**config.mk**
```make
export PLATFORM = asap7
export DESIGN_NAME = alu_seq_n_flat
export DESIGN_NICKNAME = d
export VERILOG_FILES = /design/src/rtl/alu_seq_n_if.sv /design/src/rtl/alu_seq_n.sv /design/src/flat_wrapper.sv
export SDC_FILE = /design/constraint.sdc
export NUM_CORES = 1
export LEC_CHECK = 0
export BUFFER_PORTS_ARGS = -buffer_cell BUFx2_ASAP7_75t_R
export CAP_MARGIN = 20
export CORE_MARGIN = 0.75
export CORE_UTILIZATION = 62
export CORNER = TC
export DETAILED_ROUTE_END_ITERATION = 10
export GPL_TIMING_DRIVEN = 1
export HOLD_SLACK_MARGIN = 8.0
export PLACE_DENSITY = 0.82
export SYNTH_ARGS = -nofsm -noshare
export SYNTH_HDL_FRONTEND = slang
export SYNTH_SLANG_ARGS = --single-unit
```
**constraint.sdc**
```tcl
# times in ps, capacitances in fF
create_clock -name clk -period 730 [get_ports clk]
set_clock_uncertainty 20 [all_clocks]
set_input_delay 73 -clock clk [delete_from_list [all_inputs] [get_ports clk]]
set_output_delay 73 -clock clk [all_outputs]
set_load 1 [all_outputs]
```
**src/rtl/alu_seq_n_if.sv**
```systemverilog
// Command/result handshake bundle for alu_seq_n: valid/ready on the command side and
// on the result side, plus the registered result and status flags.
interface alu_seq_n_if #(
   parameter int unsigned N = 8
);
   logic             in_valid;
   logic             in_ready;
   logic [2*N+3:0]   command;
   logic             out_valid;
   logic             out_ready;
   logic [N-1:0]     res;
   logic [N-1:0]     res_hi;
   logic             flag_z;
   logic             flag_c;
   logic             flag_dz;

   // Command producer / result consumer side
   modport master (
      output in_valid,
      output command,
      output out_ready,
      input  in_ready,
      input  out_valid,
      input  res,
      input  res_hi,
      input  flag_z,
      input  flag_c,
      input  flag_dz
   );

   // ALU side
   modport slave (
      input  in_valid,
      input  command,
      input  out_ready,
      output in_ready,
      output out_valid,
      output res,
      output res_hi,
      output flag_z,
      output flag_c,
      output flag_dz
   );
endinterface

```
**src/rtl/alu_seq_n.sv**
```systemverilog
// Sequential N-bit ALU with valid/ready handshake; MUL and DIV iterate one bit per cycle,
// every other function completes in the acceptance cycle. Result is held until taken.
module alu_seq_n #(
   parameter int unsigned N = 8
) (
   input logic        clk,
   input logic        rst_n,
   alu_seq_n_if.slave bus
);
   localparam int unsigned CntW = $clog2(N);

   localparam logic [3:0] FnAdd   = 4'd0;
   localparam logic [3:0] FnSub   = 4'd1;
   localparam logic [3:0] FnMul   = 4'd2;
   localparam logic [3:0] FnDiv   = 4'd3;
   localparam logic [3:0] FnAnd   = 4'd4;
   localparam logic [3:0] FnOr    = 4'd5;
   localparam logic [3:0] FnXor   = 4'd6;
   localparam logic [3:0] FnNot   = 4'd7;
   localparam logic [3:0] FnPassA = 4'd8;
   localparam logic [3:0] FnPassB = 4'd9;
   localparam logic [3:0] FnSll   = 4'd10;
   localparam logic [3:0] FnSrl   = 4'd11;
   localparam logic [3:0] FnSra   = 4'd12;
   localparam logic [3:0] FnInc   = 4'd13;
   localparam logic [3:0] FnDec   = 4'd14;

   typedef enum logic [1:0] {StIdle, StMul, StDiv, StDone} state_e;

   state_e          state_q, state_d;
   logic [N-1:0]    res_q, res_d;
   logic [N-1:0]    res_hi_q, res_hi_d;
   logic [N-1:0]    a_q, a_d;
   logic [N-1:0]    b_q, b_d;
   logic [CntW-1:0] cnt_q, cnt_d;
   logic            flag_z_q, flag_z_d;
   logic            flag_c_q, flag_c_d;
   logic            flag_dz_q, flag_dz_d;

   logic [3:0]      func;
   logic [N-1:0]    op_a, op_b;
   logic [N-1:0]    alu_res;
   logic            alu_c;
   logic [N:0]      add_ext;
   logic [N:0]      mul_sum;
   logic [N:0]      div_shift;
   logic [N-1:0]    div_diff;
   logic            last_iter;

   assign func      = bus.command[2*N+3:2*N];
   assign op_a      = bus.command[2*N-1:N];
   assign op_b      = bus.command[N-1:0];
   assign last_iter = (cnt_q == '0);

   // Single-cycle functions, evaluated straight from the command bus
   always_comb begin
      alu_res = '0;
      alu_c   = 1'b0;
      add_ext = '0;
      case (func)
         FnAdd: begin
            add_ext = {1'b0, op_a} + {1'b0, op_b};
            alu_res = add_ext[N-1:0];
            alu_c   = add_ext[N];
         end
         FnSub: begin
            alu_res = op_a - op_b;
            alu_c   = (op_a < op_b);
         end
         FnAnd:   alu_res = op_a & op_b;
         FnOr:    alu_res = op_a | op_b;
         FnXor:   alu_res = op_a ^ op_b;
         FnNot:   alu_res = ~op_a;
         FnPassA: alu_res = op_a;
         FnPassB: alu_res = op_b;
         FnSll:   alu_res = op_a << op_b;
         FnSrl:   alu_res = op_a >> op_b;
         FnSra:   alu_res = $unsigned($signed(op_a) >>> op_b);
         FnInc: begin
            alu_res = op_a + N'(1);
            alu_c   = &op_a;
         end
         FnDec: begin
            alu_res = op_a - N'(1);
            alu_c   = ~|op_a;
         end
         FnMul, FnDiv: alu_res = '0;
         default: begin
            for (int unsigned i = 0; i < N; i++) begin
               alu_res = alu_res + N'(op_a[i]);
            end
         end
      endcase
   end

   // State register
   always_ff @(posedge clk or negedge rst_n) begin
      if (!rst_n) begin
         state_q <= StIdle;
      end else begin
         state_q <= state_d;
      end
   end

   // Next-state logic
   always_comb begin
      state_d = state_q;
      case (state_q)
         StIdle: begin
            if (bus.in_valid) begin
               if (func == FnMul) begin
                  state_d = StMul;
               end else if (func == FnDiv) begin
                  state_d = StDiv;
               end else begin
                  state_d = StDone;
               end
            end
         end
         StMul, StDiv: begin
            if (last_iter) begin
               state_d = StDone;
            end
         end
         StDone: begin
            if (bus.out_ready) begin
               state_d = StIdle;
            end
         end
         default: state_d = StIdle;
      endcase
   end

   // Datapath next-state: MUL keeps {res_hi, res} as {partial product, multiplier},
   // DIV keeps {res_hi, res} as {partial remainder, dividend/quotient}.
   always_comb begin
      res_d     = res_q;
      res_hi_d  = res_hi_q;
      a_d       = a_q;
      b_d       = b_q;
      cnt_d     = cnt_q;
      flag_z_d  = flag_z_q;
      flag_c_d  = flag_c_q;
      flag_dz_d = flag_dz_q;
      mul_sum   = {1'b0, res_hi_q} + (res_q[0] ? {1'b0, a_q} : '0);
      div_shift = {res_hi_q, res_q[N-1]};
      div_diff  = div_shift[N-1:0] - b_q;
      case (state_q)
         StIdle: begin
            if (bus.in_valid) begin
               a_d      = op_a;
               b_d      = op_b;
               cnt_d    = CntW'(N - 1);
               res_hi_d = '0;
               if (func == FnMul) begin
                  res_d = op_b;
               end else if (func == FnDiv) begin
                  res_d = op_a;
               end else begin
                  res_d     = alu_res;
                  flag_z_d  = (alu_res == '0);
                  flag_c_d  = alu_c;
                  flag_dz_d = 1'b0;
               end
            end
         end
         StMul: begin
            {res_hi_d, res_d} = {mul_sum, res_q[N-1:1]};
            cnt_d             = cnt_q - CntW'(1);
            if (last_iter) begin
               flag_z_d  = (res_d == '0);
               flag_c_d  = (res_hi_d != '0);
               flag_dz_d = 1'b0;
            end
         end
         StDiv: begin
            // A zero divisor always "fits", giving an all-ones quotient and remainder A
            if (div_shift >= {1'b0, b_q}) begin
               res_hi_d = div_diff;
               res_d    = {res_q[N-2:0], 1'b1};
            end else begin
               res_hi_d = div_shift[N-1:0];
               res_d    = {res_q[N-2:0], 1'b0};
            end
            cnt_d = cnt_q - CntW'(1);
            if (last_iter) begin
               flag_z_d  = (res_d == '0);
               flag_c_d  = 1'b0;
               flag_dz_d = (b_q == '0);
            end
         end
         default: ;
      endcase
   end

   always_ff @(posedge clk or negedge rst_n) begin
      if (!rst_n) begin
         res_q     <= '0;
         res_hi_q  <= '0;
         a_q       <= '0;
         b_q       <= '0;
         cnt_q     <= '0;
         flag_z_q  <= 1'b0;
         flag_c_q  <= 1'b0;
         flag_dz_q <= 1'b0;
      end else begin
         res_q     <= res_d;
         res_hi_q  <= res_hi_d;
         a_q       <= a_d;
         b_q       <= b_d;
         cnt_q     <= cnt_d;
         flag_z_q  <= flag_z_d;
         flag_c_q  <= flag_c_d;
         flag_dz_q <= flag_dz_d;
      end
   end

   // Outputs
   always_comb begin
      bus.in_ready  = (state_q == StIdle);
      bus.out_valid = (state_q == StDone);
      bus.res       = res_q;
      bus.res_hi    = res_hi_q;
      bus.flag_z    = flag_z_q;
      bus.flag_c    = flag_c_q;
      bus.flag_dz   = flag_dz_q;
   end
endmodule
```
**src/flat_wrapper.sv**
```systemverilog
// flat-port wrapper written by rule: the top's interface ports become plain ports
module alu_seq_n_flat 
#(
   parameter int unsigned N = 8
)
  (clk, rst_n, bus_in_valid, bus_command, bus_out_ready, bus_in_ready, bus_out_valid, bus_res, bus_res_hi, bus_flag_z, bus_flag_c, bus_flag_dz);
  alu_seq_n_if #(.N(N)) bus_i ();
  input logic clk;
  input logic rst_n;
  input wire logic [$bits(bus_i.in_valid)-1:0] bus_in_valid;
  input wire logic [$bits(bus_i.command)-1:0] bus_command;
  input wire logic [$bits(bus_i.out_ready)-1:0] bus_out_ready;
  output wire logic [$bits(bus_i.in_ready)-1:0] bus_in_ready;
  output wire logic [$bits(bus_i.out_valid)-1:0] bus_out_valid;
  output wire logic [$bits(bus_i.res)-1:0] bus_res;
  output wire logic [$bits(bus_i.res_hi)-1:0] bus_res_hi;
  output wire logic [$bits(bus_i.flag_z)-1:0] bus_flag_z;
  output wire logic [$bits(bus_i.flag_c)-1:0] bus_flag_c;
  output wire logic [$bits(bus_i.flag_dz)-1:0] bus_flag_dz;
  assign bus_i.in_valid = bus_in_valid;
  assign bus_i.command = bus_command;
  assign bus_i.out_ready = bus_out_ready;
  assign bus_in_ready = bus_i.in_ready;
  assign bus_out_valid = bus_i.out_valid;
  assign bus_res = bus_i.res;
  assign bus_res_hi = bus_i.res_hi;
  assign bus_flag_z = bus_i.flag_z;
  assign bus_flag_c = bus_i.flag_c;
  assign bus_flag_dz = bus_i.flag_dz;
  alu_seq_n #(.N(N)) u_core (.clk(clk), .rst_n(rst_n), .bus(bus_i));
endmodule
```
Word level (Yosys, flattened, before mapping)
Index checks and enable logic that the tools add are counted.
W data, S select, Z words.
- add/sub/neg operators: 14
- $lt $le $gt $ge: 2
- equal/unequal tests: 24
- shifts and indexed selects: 3
- multiplexer cells: 37
- bitwise logic cells: 4
- reductions and logical operators: 20
- operators by type and width (cell ; number):
    $pmux W8 S14 ; 1
    $mux W8 ; 7
    $add A8 B1 Y8 ; 6
    $pmux W8 S3 ; 2
    $logic_not A8 Y1 ; 4
    $eq A4 B4 Y1 const B ; 7
    $eq A4 B3 Y1 const B ; 4
    $mux W1 ; 16
    $sub A8 B8 Y8 ; 2
    $add A8 B8 Y9 ; 1
    $add A8 B9 Y9 ; 1
    $ge A9 B8 Y1 ; 1
    $pmux W1 S3 ; 3
    $add A8 B1 Y8 const B ; 1
    $and A8 B8 Y8 ; 1
    $eq A4 B2 Y1 const B ; 2
    $lt A8 B8 Y1 ; 1
    $mux W2 ; 4
    $ne A2 B2 Y1 const B ; 4
    $not A8 Y8 ; 1
    $or A8 B8 Y8 ; 1
    $reduce_and A8 Y1 ; 1
    $reduce_bool A8 Y1 ; 1
    $reduce_or A8 Y1 ; 1
    other kinds (25) ; 31
- bits in registers: 40

Logic depth before layout (Yosys ltp)
Gate-level depths: netlist (run 1).
- depth after elaboration: 13
- depth in mapped cells: 18
- depth with buffers taken out: 18

Least setup slack after synthesis (run 1)
No wires, ideal clock.
- kind: input-to-reg
- start: input bus_command[9]
- end: register u_core.flag_z_q, in the netlist u_core.bus.flag_z
- arrival time: 570.2 ps
- data required time: 691.3 ps
- slack: 121.1 ps
- cell stages on the path: 15
- cell sequence: BUFx2 XOR2x2 FAx1 INVx1 FAx1 FAx1 FAx1 INVx1 AO32x1 OR5x1 AOI211x1 AND3x1 AND3x1 AND5x1 AO21x2
- longest elaborated chain between the ends: 13
- ends and longest elaborated chain (element ; line ; source):
    start, declared ; flat_wrapper.sv:11 ; input wire logic [$bits(bus_i.command)-1:0] bus_command;
    $add A1 B1 Y2 ; alu_seq_n.sv:90 ; alu_res = alu_res + N'(op_a[i]);
    $add A8 B1 Y8 (6 in a row) ; alu_seq_n.sv:90 ;
    $pmux W8 S14 * ; alu_seq_n.sv:60 ; case (func)
    $logic_not A8 Y1 * ; alu_seq_n.sv:161 ; flag_z_d = (alu_res == '0);
    $mux W1 * ; alu_seq_n.sv:157 ; end else if (func == FnDiv) begin
    $mux W1 * ; alu_seq_n.sv:155 ; if (func == FnMul) begin
    $mux W1 * ; alu_seq_n.sv:150 ; if (bus.in_valid) begin
    $pmux W1 S3 * ; alu_seq_n.sv:148 ; case (state_q)
    end signal, assigned ; alu_seq_n.sv:212 ; flag_z_q <= flag_z_d;
    end, declared ; alu_seq_n.sv:36 ; logic flag_z_q, flag_z_d;
Mark *: on every way between the ends. The rest lies on a longest branch, timed or not. The select of a mux whose other input is x is not followed.
A chain may end at the register's enable or synchronous reset.

Final worst setup path (run 1)
- start: input bus_command[8]
- end: register u_core.flag_z_q, in the netlist u_core.bus.flag_z
The elaborated chain is that of the path after synthesis.

==> results_dict.tcl, run 1 <==
set metrics [dict create \
    status "complete, no violations" \
    yosysSeqAreaShare_pct 17.55 \
    drt_first_pass_iters 4 \
    drc 0 \
    hold_buffers 0 \
    ioPinCount 45 \
    r2r.worst_path.cells 18 \
    relSlewSlack_pct 40.81 \
    wl_m4_um 289 \
    chipWidth_um 13.31 \
    crit_arrival_ps 628 \
    fmax_mhz 1642 \
    core_um2 136.7 \
    leakage_nw 64.66 \
    required_ps 749 \
    synth_top_area_cell "DFFASRHQNx1" \
    synth_ff_type "DFFASRHQNx1" \
    yosys-top-cells-area "DFFASRHQNx1 (18%), AO21x1 (8.6%), XNOR2x2 (5.6%), OA21x2 (5.2%), BUFx2 (5.1%)" \
    fin_setup_tns_ps 0 \
    wl_m2_um 655 \
    drive_gt1_share_pct 31.59 \
    rsz0062_at_grt "false" \
    synth.top_cells.by_count "AO21x1 (85), INVx1 (77), BUFx2 (60)" \
    viasPerCell 8.744 \
    cts_resized 0 \
    ys_ff_latch 40 \
    tightest_slew_ps 189.4 \
    cts_tree "built" \
    clkTransAtPathRegs_ps 24 \
    fin_crit_sh_pct 83.42 \
    crit_path_end_kind "flop" \
    ys_types 43 \
    fin_ws_ps 121.1 \
    clock_latency_ps 57 \
    dpl_worst_slack_ps 68.40 \
    peakVddDrop_uv 3788 \
    syn_area_um2 86.42 \
    gp_congestion 0.5971 \
    p_per_area_nw_per_um2 7132 \
    syn-instance-count 749 \
    routed_wl_um 2141 \
    worst_setup_path_start_kind "input port" \
    grt_usage_pct 14.55 \
    rows 43 \
    area_delta_synth_final_pct 4.572 \
    wl_m3_um 1134 \
    avgRoutedWirePerCell_um 2.467 \
    fin_nets 821 \
    ys_warn_count 1 \
    synth_top_area_share_pct 17.55 \
    grt_pass1_wl_um 3382 \
    finalSetupViolations 0 \
    fillers 755 \
    timing_worst_setup_path_type "input port to flop" \
    fin_crit_ps 608.9 \
    num_antenna_cells 0 \
    cts_root_buf "BUFx4" \
    io_buffer_count 44 \
    start_util_pct 63.23 \
    ant_nets 0 \
    p_total_mw 0.6445 \
    crit_fanout 15 \
    hp-class "input port to asynchronous set/reset pin" \
    clock_path_buffers 2 \
    yosysMostFrequentCell "AO21x1" \
    die-area_um2 177.0 \
    drv_slew 0 \
    fp.dieH_um 13.31 \
    numCtsBuffers 5 \
    hold_viol_final 0 \
    synth.avg_cell_area_um2 0.1154 \
    grt.overflow.total 0 \
    htreeDepth 2 \
    max_cap_violations 0 \
    num_vias 7590 \
    dp_hpwl_um 1579 \
    highest_layer "M5" \
    post-cts-setup-buffer-count 0 \
    cts.sinks 40 \
    first_iter_violations 258 \
    grt_start_max_net_pins 41 \
    grt_pass1_vias 6850 \
    synthArstFlopShare_pct 100.0 \
]
## worst max-delay path, stage by stage
cell      delay (ps)
BUFx2             36
XOR2x2            46
FAx1              48
INVx1             19
FAx1              60
FAx1              55
FAx1              53
INVx1             14
AO32x1            31
OR5x1             48
AOI211x1          19
AND3x1            35
AND3x1            26
AND5x1            41
AO21x2            22
## final timing paths
kind | from | endpoint | slack, ps
min reg2reg | u_core.bus.res[7] | u_core.bus.res[7] | 44
min in group clk | bus_out_ready | u_core.state_q[0] | 41
max in group asynchronous | rst_n | u_core.a_q[2] | 630
max | bus_command[8] | u_core.bus.flag_z | 121
min | rst_n | u_core.cnt_q[0] | 23
max reg2reg | u_core.bus.res[7] | u_core.bus.res_hi[2] | 137
## metrics by stage
stage	instances	instance area, um2	hold WS [ps]	util, %
CTS	868	90.37	24.81	66.12
global placement	860	89.49	44.40	65.48
floorplan	788	88.12	31.84	-
finish	868	90.37	22.71	66.12
global route	868	90.37	28.05	66.12
detailed placement	860	89.49	44.52	65.48
## placed cells by master, fill, tap and decap left out, drive strengths merged, types with 5 or more instances in the layout
cell,count
AOI21,8
NAND2,33
OR3,42
AO221,14
FA,16
OR4,19
AOI22,17
OR2,20
AO22,9
XOR2,8
OAI21,10
BUF,56
XNOR2,30
OA21,44
INV,80
AO21,86
AND2,26
AND4,15
OR5,8
TIEHI,40
AO32,9
AND3,41
DFFASRHQN,40
OA211,28
MAJ,14
AND5,7
NOR2,35
AOI221,5
## cells by family after synthesis
logic type,Yosys count,synth area share [%]
compound gates,251,33.66
simple gates,247,26.19
buf+inv,142,9.600
flops,40,17.55
xor+xnor,38,7.052
fa+ha+maj,30,5.905
other cells,1,0.05062
## sequential cells by signal, summed over array words and instances (netlist names)
signal              flops
u_core.bus.res          8
u_core.bus.flag_dz      1
u_core.cnt_q            3
u_core.state_q          2
u_core.bus.flag_c       1
u_core.bus.res_hi       8
u_core.a_q              8
u_core.b_q              8
u_core.bus.flag_z       1
## report_power, final
group,internal [mW],switching [mW]
Clock,0.0193,0.0222
Sequential,0.110,0.0469
Combinational,0.230,0.216
Total,0.359,0.285
## cell type report
cell class | instances | area [um2] | share of cell area [%]
Sequential cell | 40 | 15.16 | 16.78
Tap cell | 86 | 2.508 | 2.775
Tie cell | 40 | 1.750 | 1.936
Clock inverter | 2 | 0.1604 | 0.1775
Clock buffer | 6 | 0.7144 | 0.7906
Timing Repair Buffer | 50 | 3.732 | 4.130
Inverter | 78 | 3.426 | 3.792
Multi-Input combinational cell | 566 | 62.91 | 69.62
## layer usage
metal	track usage (%)	vias up
M7	0	-
M6	0	0
M5	2.996	0
M4	2.722	75
M3	32.74	743
M2	31.71	4073
M1	-	2699
Note: power is estimated with default switching activity, not from simulation.
==> run 2: changes to the inputs <==
--- a/config.mk
+++ b/config.mk
@@ -8,12 +8,12 @@
 export BUFFER_PORTS_ARGS = -buffer_cell BUFx2_ASAP7_75t_R
 export CAP_MARGIN = 20
 export CORE_MARGIN = 0.75
-export CORE_UTILIZATION = 62
+export CORE_UTILIZATION = 56
 export CORNER = TC
 export DETAILED_ROUTE_END_ITERATION = 10
 export GPL_TIMING_DRIVEN = 1
 export HOLD_SLACK_MARGIN = 8.0
-export PLACE_DENSITY = 0.82
+export PLACE_DENSITY = 0.78
 export SYNTH_ARGS = -nofsm -noshare
 export SYNTH_HDL_FRONTEND = slang
 export SYNTH_SLANG_ARGS = --single-unit
==> constraint.sdc (replaced) <==
# times in ps, capacitances in fF
create_clock -name clk -period 550 [get_ports clk]
set_clock_uncertainty 20 [all_clocks]
set_input_delay 55 -clock clk [delete_from_list [all_inputs] [get_ports clk]]
set_output_delay 55 -clock clk [all_outputs]
set_load 1 [all_outputs]
==> results_dict.tcl, run 2 (same netlist as run 1, synthesis figures left out) <==
set metrics [dict create \
    clock_latency_ps 57 \
    wl_m4_um 283 \
    core_um2 150.2 \
    fmax_mhz 1855 \
    fin_ws_ps 10.82 \
    cts_tree "built" \
    crit_arrival_ps 560 \
    fin_crit_ps 539.2 \
    chipWidth_um 13.92 \
    ioPinCount 45 \
    clock_path_buffers 2 \
    crit_fanout 2 \
    wl_m2_um 684 \
    status "complete, no violations" \
    dpl_worst_slack_ps -70.51 \
    num_vias 7698 \
    routed_wl_um 2171 \
    timing_worst_setup_path_type "input port to flop" \
    tightest_slew_ps 196.0 \
    die-area_um2 193.8 \
    grt_pass1_vias 6890 \
    final_cells 914 \
    leakage_nw 69.84 \
    r2r.worst_path.cells 14 \
    crit_path_end_kind "flop" \
    max_cap_violations 0 \
    dp_hpwl_um 1630 \
    first_iter_violations 333 \
    drv_slew 0 \
    avgRoutedWirePerCell_um 2.375 \
    rows 45 \
    fin_setup_tns_ps 0 \
    grt_pass1_wl_um 3434 \
    grt.overflow.total 0 \
    fin_area_um2 94.60 \
    final_common_cell "AO21x1" \
    fin_nets 863 \
    numCtsBuffers 5 \
    place_area_um2 92.16 \
    worst_setup_path_start_kind "input port" \
    required_ps 571 \
    start_util_pct 57.52 \
    htreeDepth 2 \
    placedCellCount 893 \
    rsz0062_at_grt "true" \
    cts_root_buf "BUFx4" \
    hold_viol_final 0 \
    grt_start_max_net_pins 41 \
    wl_m3_um 1139 \
    gp_congestion 0.6181 \
    relSlewSlack_pct 38.76 \
    drc 0 \
    grt_usage_pct 13.55 \
    fp.dieH_um 13.92 \
    ant_nets 0 \
    p_total_mw 0.8998 \
    viasPerCell 8.422 \
    drive_gt1_share_pct 35.19 \
    area_delta_synth_final_pct 9.465 \
    peakVddDrop_uv 3747 \
    final_cell_mix "AO21x1 (85), INVx1 (76), BUFx3 (46)" \
    p_per_area_nw_per_um2 9512 \
    fin_crit_sh_pct 98.03 \
    drt_first_pass_iters 4 \
    clkTransAtPathRegs_ps 24 \
    cts.sinks 40 \
    hp-class "input port to asynchronous set/reset pin" \
    num_antenna_cells 0 \
    io_buffer_count 44 \
    finalSetupViolations 0 \
]
==> run 2: cell types whose count changed in the layout (fill, tap and decap cells not counted) <==
cell,change
AND2x4,+1
BUFx12f,+2
BUFx2,-1
BUFx3,+40
INVx1,-1
INVx2,+1
==> run 2: report_power, final <==
group / total [mW] / internal (mW) / leakage (nW) / switching [mW]
sequential: 0.199 / 0.146 / 7.19 / 0.0526
combinational: 0.645 / 0.337 / 61.6 / 0.308
clock: 0.0560 / 0.0257 / 1.08 / 0.0303
==> run 2: final timing paths <==
path                                   endpoint  slack [ps]               from
max                           u_core.bus.flag_z          11     bus_command[9]
min                           u_core.state_q[1]          20              rst_n
min reg2reg                   u_core.bus.res[3]          47  u_core.bus.res[3]
max in group asynchronous  u_core.bus.res_hi[1]         453              rst_n
min in group clk              u_core.state_q[0]          21      bus_out_ready
max reg2reg                   u_core.bus.flag_c          15      u_core.a_q[0]
==> run 2: critical path: stages <==
cell,delay [ps]
BUFx12f,13
XOR2x2,34
FAx1,43
INVx1,19
FAx1,67
FAx1,50
FAx1,51
INVx1,13
AO32x1,30
OR5x1,47
AOI211x1,20
AND3x1,33
AND3x1,26
AND5x1,36
AO21x2,21
==> run 2: through the flow <==
step / utilization, % / hold slack (ps)
after floorplan: - / 13.84
after global placement: 61.34 / 45.90
after detailed placement: 61.34 / 46.78
after CTS: 62.30 / 20.26
after global routing: 62.96 / 20.70
final: 62.96 / 19.95
==> run 2: per-layer routing <==
metal | global-route usage [%] | share of wire, %
M7 | 0 | 0.092
M6 | 0 | 0
M5 | 2.566 | 2.8
M4 | 2.307 | 13
M3 | 30.18 | 52
M2 | 30.02 | 32
==> run 2: area by class of cell <==
cell class	count	area [um2]
Inverter	78	3.441
Clock buffer	6	0.7144
Clock inverter	2	0.1604
Fill cell	805	55.65
Multi-Input combinational cell	567	63.06
Timing Repair Buffer	91	7.684
Sequential cell	40	15.16
Tie cell	40	1.750
Tap cell	90	2.624
==> run 2: what timing repair did <==
| item | CTS | global route |
|---|---|---|
| hold buffers | 1 | 0 |
| pin swaps | 8 | 6 |
| resized for setup | 1 | 8 |
| endpoints found under the setup margin | 6 | 5 |
| endpoints found under the hold margin | 9 | 0 |
| setup buffers | 5 | 6 |
| gates cloned | 0 | 1 |
==> run 3: changes to the inputs <==
--- a/config.mk
+++ b/config.mk
@@ -8,12 +8,14 @@
 export BUFFER_PORTS_ARGS = -buffer_cell BUFx2_ASAP7_75t_R
 export CAP_MARGIN = 20
 export CORE_MARGIN = 0.75
-export CORE_UTILIZATION = 56
+export CORE_UTILIZATION = 57
 export CORNER = TC
+export CTS_BUF_LIST = BUFx8_ASAP7_75t_R
 export DETAILED_ROUTE_END_ITERATION = 10
 export GPL_TIMING_DRIVEN = 1
 export HOLD_SLACK_MARGIN = 8.0
-export PLACE_DENSITY = 0.78
+export PLACE_DENSITY = 0.8
+export RECOVER_POWER = 100
 export SYNTH_ARGS = -nofsm -noshare
 export SYNTH_HDL_FRONTEND = slang
 export SYNTH_SLANG_ARGS = --single-unit
==> constraint.sdc (replaced) <==
# times in ps, capacitances in fF
create_clock -name clk -period 550 [get_ports clk]
set_clock_uncertainty 20 [all_clocks]
set_input_delay 55 -clock clk [delete_from_list [all_inputs] [get_ports clk]]
set_output_delay 55 -clock clk [all_outputs]
set_load 10 [all_outputs]
==> results_dict.tcl, run 3 (same netlist as run 1, synthesis figures left out) <==
set metrics [dict create \
    rows 45 \
    r2r-start "u_core.bus.res[7]" \
    die-area_um2 190.8 \
    start_util_pct 58.02 \
    top_usage_layer "M2" \
    place_area_um2 92.47 \
    drive_gt1_share_pct 35.04 \
    drt_first_pass_iters 4 \
    gp_congestion 0.6080 \
    cts_tree "built" \
    routed_wl_um 2246 \
    final_common_cell "AO21x1" \
    leakage_nw 70.23 \
    fin_crit_sh_pct 102.1 \
    io_buffer_count 44 \
    fin_area_um2 94.77 \
    r2r_slack_ps -0.2 \
    grt_pass1_vias 6924 \
    finalSetupViolations 2 \
    fin_nets 861 \
    cts_root_buf "BUFx8" \
    grt_pass1_wl_um 3489 \
    clkTransAtPathRegs_ps 16 \
    grt_start_max_net_pins 41 \
    use_m2_pct 30.91 \
    timing_worst_setup_path_type "input port to flop" \
    r2r.worst_path.cells 19 \
    p_per_area_nw_per_um2 10420 \
    chipWidth_um 13.81 \
    first_iter_violations 225 \
    ioPinCount 45 \
    clock_path_buffers 2 \
    fin_crit_ps 561.8 \
    crit_path_end "u_core.bus.flag_z" \
    crit_fanout 2 \
    rr_endpoint "u_core.bus.flag_z" \
    fin_util_pct 63.63 \
    drc 0 \
    htreeDepth 2 \
    worst_setup_path_start_kind "input port" \
    num_vias 7778 \
    fp.dieH_um 13.81 \
    numCtsBuffers 5 \
    fin_ws_ps -11.81 \
    status "complete, but fails checks" \
    grtUsagem3_pct 30.63 \
    rsz0062_at_grt "true" \
    drv_slew 0 \
    hp-class "input port to asynchronous set/reset pin" \
    dp_hpwl_um 1653 \
    clock_latency_ps 49 \
    fmax_mhz 1780 \
    relSlewSlack_pct 44.84 \
    crit_path_end_kind "flop" \
    violations "negative setup slack" \
    cp-startpoint "bus_command[9]" \
    ant_nets 0 \
    final_cell_mix "AO21x1 (85), INVx1 (76), BUFx2 (47)" \
    cts.sinks 40 \
    tightest_slew_ps 176.5 \
    crit_arrival_ps 573 \
    grt.overflow.total 0 \
    peakVddDrop_uv 3403 \
    area_delta_synth_final_pct 9.667 \
    viasPerCell 8.529 \
    grt_use_m4_pct 2.732 \
    hold_viol_final 0 \
    avgRoutedWirePerCell_um 2.463 \
    num_antenna_cells 0 \
    grt_usage_pct 14.03 \
    core_um2 148.9 \
    required_ps 561 \
    max_cap_violations 0 \
]
-- run 3: cell count changes in the layout (fill, tap and decap cells not counted), sizes merged --
cell | previous run | this run
BUF | 97 | 95
AND2 | 27 | 26
INV | 80 | 81
-- run 3: timing repair --
item / in CTS / in global routing
hold buffers: 0 / 0
cloned: 0 / 0
setup buffers: 1 / 8
pin swaps: 11 / 10
endpoints found under the setup margin: 1 / 8
gates resized for setup: 8 / 5
-- run 3: cell type report --
cell class	count	area, um2
multi-input cells	566	62.97
fillers	798	54.16
flip-flops and latches	40	15.16
repair buffers	90	7.713
inverters	78	3.455
well taps	90	2.624
tie cells	40	1.750
clock buffers	5	0.8748
clock inverters	3	0.2187
-- run 3: metrics by stage --
stage	power [mW]	instances	hold slack (ps)	worst slack, ps	TNS, ps
CTS	0.9524	904	18.83	-8.444	-8.444
floorplan	0.7985	788	13.84	-36.87	-36.87
global placement	0.8730	895	46.69	-50.11	-50.11
detailed placement	0.8852	895	47.40	-69.35	-86.44
finish	0.9873	912	12.74	-11.81	-11.97
global route	1.018	912	15.05	-21.79	-116.7
-- run 3: layer usage --
layer	up-vias	wire, um	share of wire, %
M1	2778	-	-
M2	4123	674	30
M3	796	1172	52
M4	77	328	15
M5	4	66	2.9
M6	0	3	0.13
M7	-	0	0
-- run 3: worst min-delay path by stage --
stage               depth (start not counted)                end               from
finish                                      1    u_core.cnt_q[0]              rst_n
global placement                            1  u_core.bus.res[3]  u_core.bus.res[3]
CTS                                         1    u_core.cnt_q[2]              rst_n
global route                                1    u_core.cnt_q[0]              rst_n
floorplan                                   0      u_core.a_q[0]              rst_n
detailed placement                          1  u_core.bus.res[3]  u_core.bus.res[3]
-- run 3: power by group --
part	total [mW]	internal (mW)	leakage [nW]	switching (mW)
clock network	0.0649	0.0332	1.42	0.0318
registers	0.199	0.147	7.19	0.0519
logic	0.724	0.344	61.6	0.380
total	0.987	0.524	70.2	0.463
-- run 3: worst max-delay path: stages --
cell      delay, ps
BUFx12f          13
XOR2x2           27
FAx1             53
INVx1            22
FAx1             72
FAx1             53
FAx1             52
INVx1            13
AO32x1           31
OR5x1            47
AOI211x1         17
AND3x1           30
AND3x1           25
AND5x1           36
AO21x2           23
